### src/rtl/inst_ram_loader_pkg.sv
// Shared definitions for the instruction RAM loader: FSM encoding,
// word geometry and the NOP fill value.
package inst_ram_loader_pkg;

  typedef enum logic [1:0] {
    IDLE = 2'd0,
    LOAD = 2'd1,
    DONE = 2'd2
  } state_t;

  localparam int          BYTES_PER_WORD = 4;
  localparam int          BYTE_W         = 8;
  localparam logic [31:0] NOP            = 32'h0000_0000;

endpackage

### src/rtl/inst_ram_loader_if.sv
// Byte-stream load channel: control pulses plus a valid/ready byte handshake.
interface inst_ram_loader_if;
  import inst_ram_loader_pkg::*;

  logic              load_start;
  logic              load_end;
  logic              byte_valid;
  logic [BYTE_W-1:0] byte_data;
  logic              byte_ready;

  modport master (
    output load_start, load_end, byte_valid, byte_data,
    input  byte_ready
  );

  modport slave (
    input  load_start, load_end, byte_valid, byte_data,
    output byte_ready
  );
endinterface

### src/rtl/inst_ram.sv
// Instruction memory: synchronous write, asynchronous read, and a
// synchronous clear that fills every word with NOP.
module inst_ram
  import inst_ram_loader_pkg::*;
#(
  parameter int AW = 6,
  parameter int DW = 32
) (
  input  logic          clk,
  input  logic          rst,
  input  logic          we,
  input  logic [AW-1:0] waddr,
  input  logic [DW-1:0] wdata,
  input  logic [AW-1:0] raddr,
  output logic [DW-1:0] rdata
);

  logic [DW-1:0] mem [2**AW];

  always_ff @(posedge clk) begin
    if (rst) begin
      for (int i = 0; i < 2**AW; i++) begin
        mem[i] <= DW'(NOP);
      end
    end else if (we) begin
      mem[waddr] <= wdata;
    end
  end

  // Combinational read so the CPU fetch path sees a word the cycle after it is written.
  assign rdata = mem[raddr];

endmodule

### src/rtl/inst_ram_loader.sv
// Streams big-endian program bytes into the instruction RAM, one word per
// four accepted bytes, while the CPU fetches from the same RAM.
module inst_ram_loader
  import inst_ram_loader_pkg::*;
#(
  parameter int AW = 6,
  parameter int DW = 32
) (
  input  logic              clk,
  input  logic              rst,
  inst_ram_loader_if.slave  bus,
  input  logic [AW-1:0]     a,
  output logic [DW-1:0]     inst,
  output logic              loading,
  output logic              load_done,
  output logic [AW:0]       word_count,
  output logic              load_err
);

  state_t          state_reg, state_next;
  logic [AW-1:0]   ptr_reg;
  logic [1:0]      idx_reg, idx_next;
  logic [AW:0]     count_reg;
  logic            err_reg;
  logic [DW-9:0]   asm_reg;
  logic            accept;
  logic            word_we;
  logic            last_word;

  assign accept    = bus.byte_valid && (state_reg == LOAD);
  // A restart on the same edge as a fourth byte discards that word.
  assign word_we   = accept && (idx_reg == 2'(BYTES_PER_WORD - 1)) && !bus.load_start;
  assign last_word = &ptr_reg;

  always_comb begin
    idx_next = idx_reg;
    if (accept) begin
      idx_next = idx_reg + 2'd1;
    end
  end

  always_ff @(posedge clk) begin
    if (rst) begin
      state_reg <= IDLE;
    end else begin
      state_reg <= state_next;
    end
  end

  always_comb begin
    state_next = state_reg;
    if (bus.load_start) begin
      state_next = LOAD;
    end else begin
      case (state_reg)
        LOAD: begin
          if ((word_we && last_word) || bus.load_end) begin
            state_next = DONE;
          end
        end
        default: state_next = state_reg;
      endcase
    end
  end

  always_comb begin
    bus.byte_ready = 1'b0;
    loading        = 1'b0;
    load_done      = 1'b0;
    case (state_reg)
      LOAD: begin
        bus.byte_ready = 1'b1;
        loading        = 1'b1;
      end
      DONE:    load_done = 1'b1;
      default: ;
    endcase
  end

  always_ff @(posedge clk) begin
    if (rst) begin
      ptr_reg   <= '0;
      idx_reg   <= '0;
      count_reg <= '0;
      err_reg   <= 1'b0;
      asm_reg   <= '0;
    end else if (bus.load_start) begin
      ptr_reg   <= '0;
      idx_reg   <= '0;
      count_reg <= '0;
      err_reg   <= 1'b0;
    end else if (state_reg == LOAD) begin
      if (accept) begin
        asm_reg <= {asm_reg[DW-17:0], bus.byte_data};
      end
      if (word_we) begin
        ptr_reg   <= ptr_reg + AW'(1);
        count_reg <= count_reg + (AW+1)'(1);
      end
      // load_end sees the index after this cycle's byte; a nonzero index is a torn word.
      if (bus.load_end) begin
        idx_reg <= '0;
        if (idx_next != 2'd0) begin
          err_reg <= 1'b1;
        end
      end else begin
        idx_reg <= idx_next;
      end
    end
  end

  assign word_count = count_reg;
  assign load_err   = err_reg;

  inst_ram #(
    .AW (AW),
    .DW (DW)
  ) u_ram (
    .clk   (clk),
    .rst   (rst),
    .we    (word_we),
    .waddr (ptr_reg),
    .wdata ({asm_reg, bus.byte_data}),
    .raddr (a),
    .rdata (inst)
  );

endmodule

### src/flat_wrapper.sv
// flat-port wrapper written by rule: the top's interface ports become plain ports
module inst_ram_loader_flat import inst_ram_loader_pkg::*;
#(
  parameter int AW = 6,
  parameter int DW = 32
)
  (clk, rst, a, inst, loading, load_done, word_count, load_err, bus_load_start, bus_load_end, bus_byte_valid, bus_byte_data, bus_byte_ready);
  inst_ram_loader_if bus_i ();
  input  logic clk;
  input  logic rst;
  input  logic [AW-1:0] a;
  output logic [DW-1:0] inst;
  output logic loading;
  output logic load_done;
  output logic [AW:0] word_count;
  output logic load_err;
  input wire logic [$bits(bus_i.load_start)-1:0] bus_load_start;
  input wire logic [$bits(bus_i.load_end)-1:0] bus_load_end;
  input wire logic [$bits(bus_i.byte_valid)-1:0] bus_byte_valid;
  input wire logic [$bits(bus_i.byte_data)-1:0] bus_byte_data;
  output wire logic [$bits(bus_i.byte_ready)-1:0] bus_byte_ready;
  assign bus_i.load_start = bus_load_start;
  assign bus_i.load_end = bus_load_end;
  assign bus_i.byte_valid = bus_byte_valid;
  assign bus_i.byte_data = bus_byte_data;
  assign bus_byte_ready = bus_i.byte_ready;
  inst_ram_loader #(.AW(AW), .DW(DW)) u_core (.clk(clk), .rst(rst), .bus(bus_i), .a(a), .inst(inst), .loading(loading), .load_done(load_done), .word_count(word_count), .load_err(load_err));
endmodule
### config.mk
export PLATFORM = ihp-sg13g2
export DESIGN_NAME = inst_ram_loader_flat
export DESIGN_NICKNAME = d
export VERILOG_FILES = /design/src/rtl/inst_ram_loader_pkg.sv /design/src/rtl/inst_ram_loader_if.sv /design/src/rtl/inst_ram.sv /design/src/rtl/inst_ram_loader.sv /design/src/flat_wrapper.sv
export SDC_FILE = /design/constraint.sdc
export NUM_CORES = 2
export LEC_CHECK = 0
export BUFFER_PORTS_ARGS = -buffer_cell sg13g2_buf_2
export CAP_MARGIN = 0
export CORE_UTILIZATION = 35
export DETAILED_ROUTE_END_ITERATION = 6
export GPL_TIMING_DRIVEN = 0
export PLACE_DENSITY = 0.57
export SLEW_MARGIN = 20
export SYNTH_ARGS = -nofsm -noshare
export SYNTH_HDL_FRONTEND = slang
export SYNTH_HIERARCHICAL = 1
export SYNTH_SLANG_ARGS = --single-unit
### constraint.sdc
create_clock -name clk -period 1.58 [get_ports clk]
set_clock_uncertainty 0.1 [all_clocks]
set_input_delay 0.158 -clock clk [delete_from_list [all_inputs] [get_ports clk]]
set_output_delay 0.158 -clock clk [all_outputs]
set_load 0.1 [all_outputs]
-- Word-level counts from Yosys, hierarchy flattened
Memory sizes are Yosys's and may differ from the RTL's.
Index checks and enable logic that the tools add are counted.
Widths: inputs -> output; s select.
- register bits: 42
- RAM bits: 2048
- input port bits: 19
- memories kept: 1
- add/sub/neg operators: 3
- equal/unequal tests: 3
- muxes and demuxes: 15
- bitwise logic cells: 1
- reduce and logical (&&, ||, !) cells: 17
- memories (name ; words ; width ; read ports ; clocked after Yosys merged registers in ; wr ports ; RTL line ; source):
    u_core.u_ram.mem ; 64 ; 32 ; 1 ; 0 ; 64 ; inst_ram.sv:18 ; logic [DW-1:0] mem [2**AW];
- operators by type and width (kind ; count):
    $mux 32 ; 1
    $reduce_or 32->1 ; 1
    $mux 1 ; 11
    $add 7x1->7 const B ; 1
    $add 6x1->6 const B ; 1
    $mux 6 ; 1
    $reduce_and 2->1 ; 3
    $reduce_and 3->1 ; 2
    $reduce_and 6->1 ; 1
    $reduce_bool 2->1 ; 3
    $eq 2x2->1 const B ; 2
    $logic_and 1x1->1 ; 4
    $mux 2 ; 2
    $add 2x1->2 const B ; 1
    $eq 2x1->1 const B ; 1
    $reduce_or 2->1 ; 1
    $logic_not 1->1 ; 1
    $logic_or 1x1->1 ; 1
    $not 1->1 ; 1

-- Longest topological paths before layout
- depth in word-level cells: 9
- gate-level depth with buffers: 15
- depth with buffers taken out: 10

-- Hierarchy
Netlist, hierarchy kept.
- modules (own cells, without submodules) (module ; instances ; cells an instance ; area each (µm²) ; seq. area each (µm²)):
    inst_ram ; 1 ; 10570 ; 196858.0 ; 100329.1
    inst_ram_loader ; 1 ; 215 ; 3585.3 ; 2057.5

-- Least setup slack after synthesis
No wires, ideal clock.
- kind: input to output
- start: in a[2]
- end: out inst[20]
- arrival: 1.868 ns
- data required time: 1.322 ns
- setup slack: -0.546 ns
- stages on the path: 8
- cells stage by stage: buf_8 > buf_8 > buf_8 > mux4_1 > mux4_1 > and2_1 > a21oi_1 > a221oi_1
- cells in the longest elaborated chain, start to end: 1
- ends and longest elaborated chain (what ; RTL line ; source):
    start, declared ; flat_wrapper.sv:11 ; input logic [AW-1:0] a;
    $mem_v2 64x32 ; -- ;
    end, declared ; flat_wrapper.sv:12 ; output logic [DW-1:0] inst;
Every way passes these cells.

-- Final worst setup path
- start: in a[1]
- end: out inst[9]
Same word-level chain as after synthesis.

==> run summary <==
status -> finished, violations left
failing checks -> fanout limit, setup timing
Combinational Power Share -> 7.3%
first-pass GRT wire length -> 1130000 um
share of cells above drive strength 1 -> 16.0%
# Max-Cap Violations -> 0
critical path startpoint -> a[1]
TritonRoute pass-1 iters -> 6
buffers added on ports -> 54
max-fanout violation count -> 10
CP Launch Type -> input port
mux share of post-synthesis cell area -> 10.8%
fin. max-slew vios -> 0
r2r setup slk -> -0.95 ns
sw frac -> 18.1%
CTS Sinks -> 2090
Simple-Gate Fraction of Synth Area -> 18.7%
Yosys reg bits -> 2090
Die X -> 792 um
worst-path fanout max -> 8
# DRC -> 0
Metal3 GRT Util -> 30.1%
cell count after synthesis -> 10785
Reg2Reg Depth -> 17
grt total ovfl -> 0
NetSw -> 0.0246 W
Fin. Hold Viols -> 0
root buffer cell -> buf_16
FF-to-FF End -> u_core/u_ram/mem[19][15]$_SDFFCE_PN0P_
Sequential Area -> 102000 um^2
max reg flops -> 2048
Hold EP -> u_core/asm_reg[4]$_SDFFE_PP0P_
Worst Max-Slew Pin Slew -> 0.888 ns
fill count -> 32361
YS warnings -> 5
number of cell rows -> 199
Period Utilization, post-route -> 183%
Clock power frac -> 40.2%
Static Leak -> 21300 nW
largest family of logic cells by synthesized area -> simple AND/OR/NAND/NOR gates
Clock Latency Late Sink -> 0.50 ns
H-tree depth -> 6
CP required -> 1.32 ns
Seq/Total Area, Yosys -> 51.1%
CTS clk-pin slew, worst paths -> 0.02 ns
Num CTS Buffers -> 331
Die ar. -> 627000 um^2
Metal4 Usage GRT -> 4.21%
arrival time worst endpoint -> 2.63 ns
GRT Max-Usage Layer -> Metal2
initial antenna violation count -> 66
multi-input logic area -> 82700 um^2
CP endpoint kind -> output pin
vias in the first global route -> 94362
Synth-to-Final Area Change -> 31.2%
dpl cell area -> 227000 um^2
final count of negative-setup-slack endpoints -> 2082
total number of vias -> 103569
routed len/inst -> 61.1 um
CORE AREA -> 569000 um^2
FF-to-FF Start -> u_core/idx_reg[1]$_SDFFE_PP0P_
hold_ws -> 0.163 ns
highest clock rate -> 346 MHz
gp weighted congestion -> 0.592
Post-Syn Area per Cell -> 18.6 um^2
worst hold path cell count -> 4
P_int -> 0.112 W
Seq pwr share -> 52.5%
final instance area -> 263000 um^2
Metal2 global-route usage -> 35.9%
routed wire length -> 906000 um
Chip Height -> 792 um
post-synth cell types -> 40
CTS tree -> built
fin nets -> 14757
RSZ-0062 raised after global routing -> yes
Post-DP HPWL -> 722000 um
largest cells by area after synthesis -> dfrbpq_1, mux4_1, o21ai_1
Final ANT Viol Nets -> 0
Worst VDD drop -> 0.0279 V
max_slew headroom -> 64.6%
Compound-Gate Fraction of Synth Area -> 10.9%
crit path kind -> in -> out
largest net degree at the start of global routing -> 17
# Taps -> 0
PD cells -> 519 nW/um^2
vias per cell -> 6.99
initial drt markers -> 13774
IO Pins -> 62
area leader, netlist -> dfrbpq_1
Tot GR Track Use -> 17.8%
xor/xnor share of the synthesized area -> 0.0290%
Synth top area share -> 51.1%
hold crit path type -> in -> reg
setup slack after layout -> -1.31 ns
Final min period -> 2.89 ns
synthesized area -> 200000 um^2
Initial Utilization -> 35.2%
Max Buffers Root-to-Sink -> 4
hold_sp -> bus_byte_data[4]
[worst max-delay path by stage]
| stage | endpoint | slack, ns | cells past startpoint |
|---|---|---|---|
| after detailed placement | inst[10] | -4.39 | 12 |
| after global routing | inst[9] | -1.37 | 7 |
| after floorplan | inst[20] | -0.50 | 8 |
| after CTS | inst[2] | -1.32 | 5 |
| final | inst[9] | -1.31 | 12 |
| after global placement | inst[16] | -2.00 | 9 |
[layout make-up]
cell class	count	area share (%)
Sequential cell	2090	38.9
Multi-Input combinational cell	7503	31.5
Timing Repair Buffer	1537	8.96
Buffer	1174	8.05
Clock buffer	390	6.72
Tie cell	2090	5.77
Antenna cell	32	0.0662
Inverter	11	0.0331
[Yosys cell counts]
cell      instances
mux2_1           54
inv_2             2
o21ai_1        2179
inv_1             9
mux4_1          541
nand2b_1       2127
nand3b_1          5
tiehi             2
or2_1             2
nor2_2           66
nor2b_1          45
nand3_1          36
a21o_1           10
or3_1             1
nor3_2            1
or3_2             1
xnor2_1           3
buf_1           488
or4_1             1
and4_1            1
a221oi_1         24
nor3_1           10
buf_2           102
nand2_2          61
and3_1            3
a22oi_1          68
dfrbpq_1       2090
nor2b_2           2
buf_8           388
buf_4           187
nand4_1           4
a21oi_1          98
nor2_1           52
and2_1           14
nor4_1            2
nor4_2            1
nand2b_2          1
buf_16           14
nand2_1        2089
xor2_1            1
[layer usage]
layer,wire [um],up-vias
Metal5,29600,-
Metal1,-,44613
Metal4,119000,1100
Metal3,413000,7928
Metal2,345000,49928
[what timing repair did]
| action | in CTS | in global routing |
|---|---|---|
| setup buffers | 246 | 156 |
| gates resized for setup | 1262 | 489 |
| gates cloned | 0 | 0 |
| hold endpoints to repair | 45 | 0 |
| hold buffers | 20 | 0 |
| endpoints found under the setup margin | 2088 | 2103 |
| pin swaps | 141 | 109 |
[cell families (layout without fill, tap and decap cells)]
| family | after synthesis | count (layout) |
|---|---|---|
| mux | 595 | 595 |
| other cells | 2 | 2122 |
| compound gates | 2379 | 2379 |
| simple gates | 4525 | 4525 |
| buf+inv | 1190 | 3112 |
| flops | 2090 | 2090 |
| xor+xnor | 4 | 4 |
[metrics by stage]
step,std cells,setup slack (ns),TNS (ns),power [W],utilization (%)
6_report,14827,-1.31,-1328.73,0.136,46.2
5_1_grt,14814,-1.37,-1556.89,0.138,46.2
4_1_cts,14652,-1.32,-1561.96,0.135,45.3
3_5_place_dp,13999,-4.39,-2677.86,0.0806,39.9
3_3_place_gp,12927,-2.00,-1002.67,0.0796,38.5
2_1_floorplan,12873,-0.504,-241.22,0.0767,-
[worst max-delay path, cell delays in order]
cell	delay (ns)
buf_8	0.08
inv_1	0.04
buf_4	0.18
buf_8	0.14
buf_4	0.23
nor2_2	0.10
buf_2	0.15
buf_2	0.20
a22oi_1	0.12
o21ai_1	0.25
o21ai_1	0.66
buf_8	0.26
[power by group through the flow]
stage / Clock (W) / Combinational (W) / Sequential [W]
floorplan: 0 / 0.00438 / 0.0723
global placement: 0 / 0.00732 / 0.0723
detailed placement: 0 / 0.00828 / 0.0723
CTS: 0.0539 / 0.00946 / 0.0717
global route: 0.0559 / 0.0100 / 0.0717
finish: 0.0548 / 0.00995 / 0.0717
[layout by cell type, fill, tap and decap left out, types with 4 or more instances in the layout]
| cell type | n |
|---|---|
| nor2_1 | 48 |
| nand4_1 | 4 |
| antennanp | 32 |
| nor2_2 | 70 |
| o21ai_1 | 2179 |
| buf_2 | 221 |
| mux4_1 | 541 |
| dfrbpq_2 | 43 |
| buf_8 | 543 |
| a21oi_2 | 16 |
| a22oi_1 | 68 |
| a221oi_1 | 24 |
| dfrbpq_1 | 2047 |
| nor2b_1 | 45 |
| dlygate4sd3_1 | 20 |
| mux2_2 | 11 |
| buf_4 | 199 |
| a21o_2 | 7 |
| buf_1 | 1356 |
| nand3_1 | 36 |
| nor3_2 | 10 |
| nand2_2 | 479 |
| a21oi_1 | 82 |
| nand2_1 | 1671 |
| mux2_1 | 43 |
| inv_1 | 8 |
| tiehi | 2090 |
| nand2b_1 | 2125 |
| nand3b_1 | 5 |
| and2_1 | 13 |
| buf_16 | 762 |
Power figures use the tool's default switching activity.
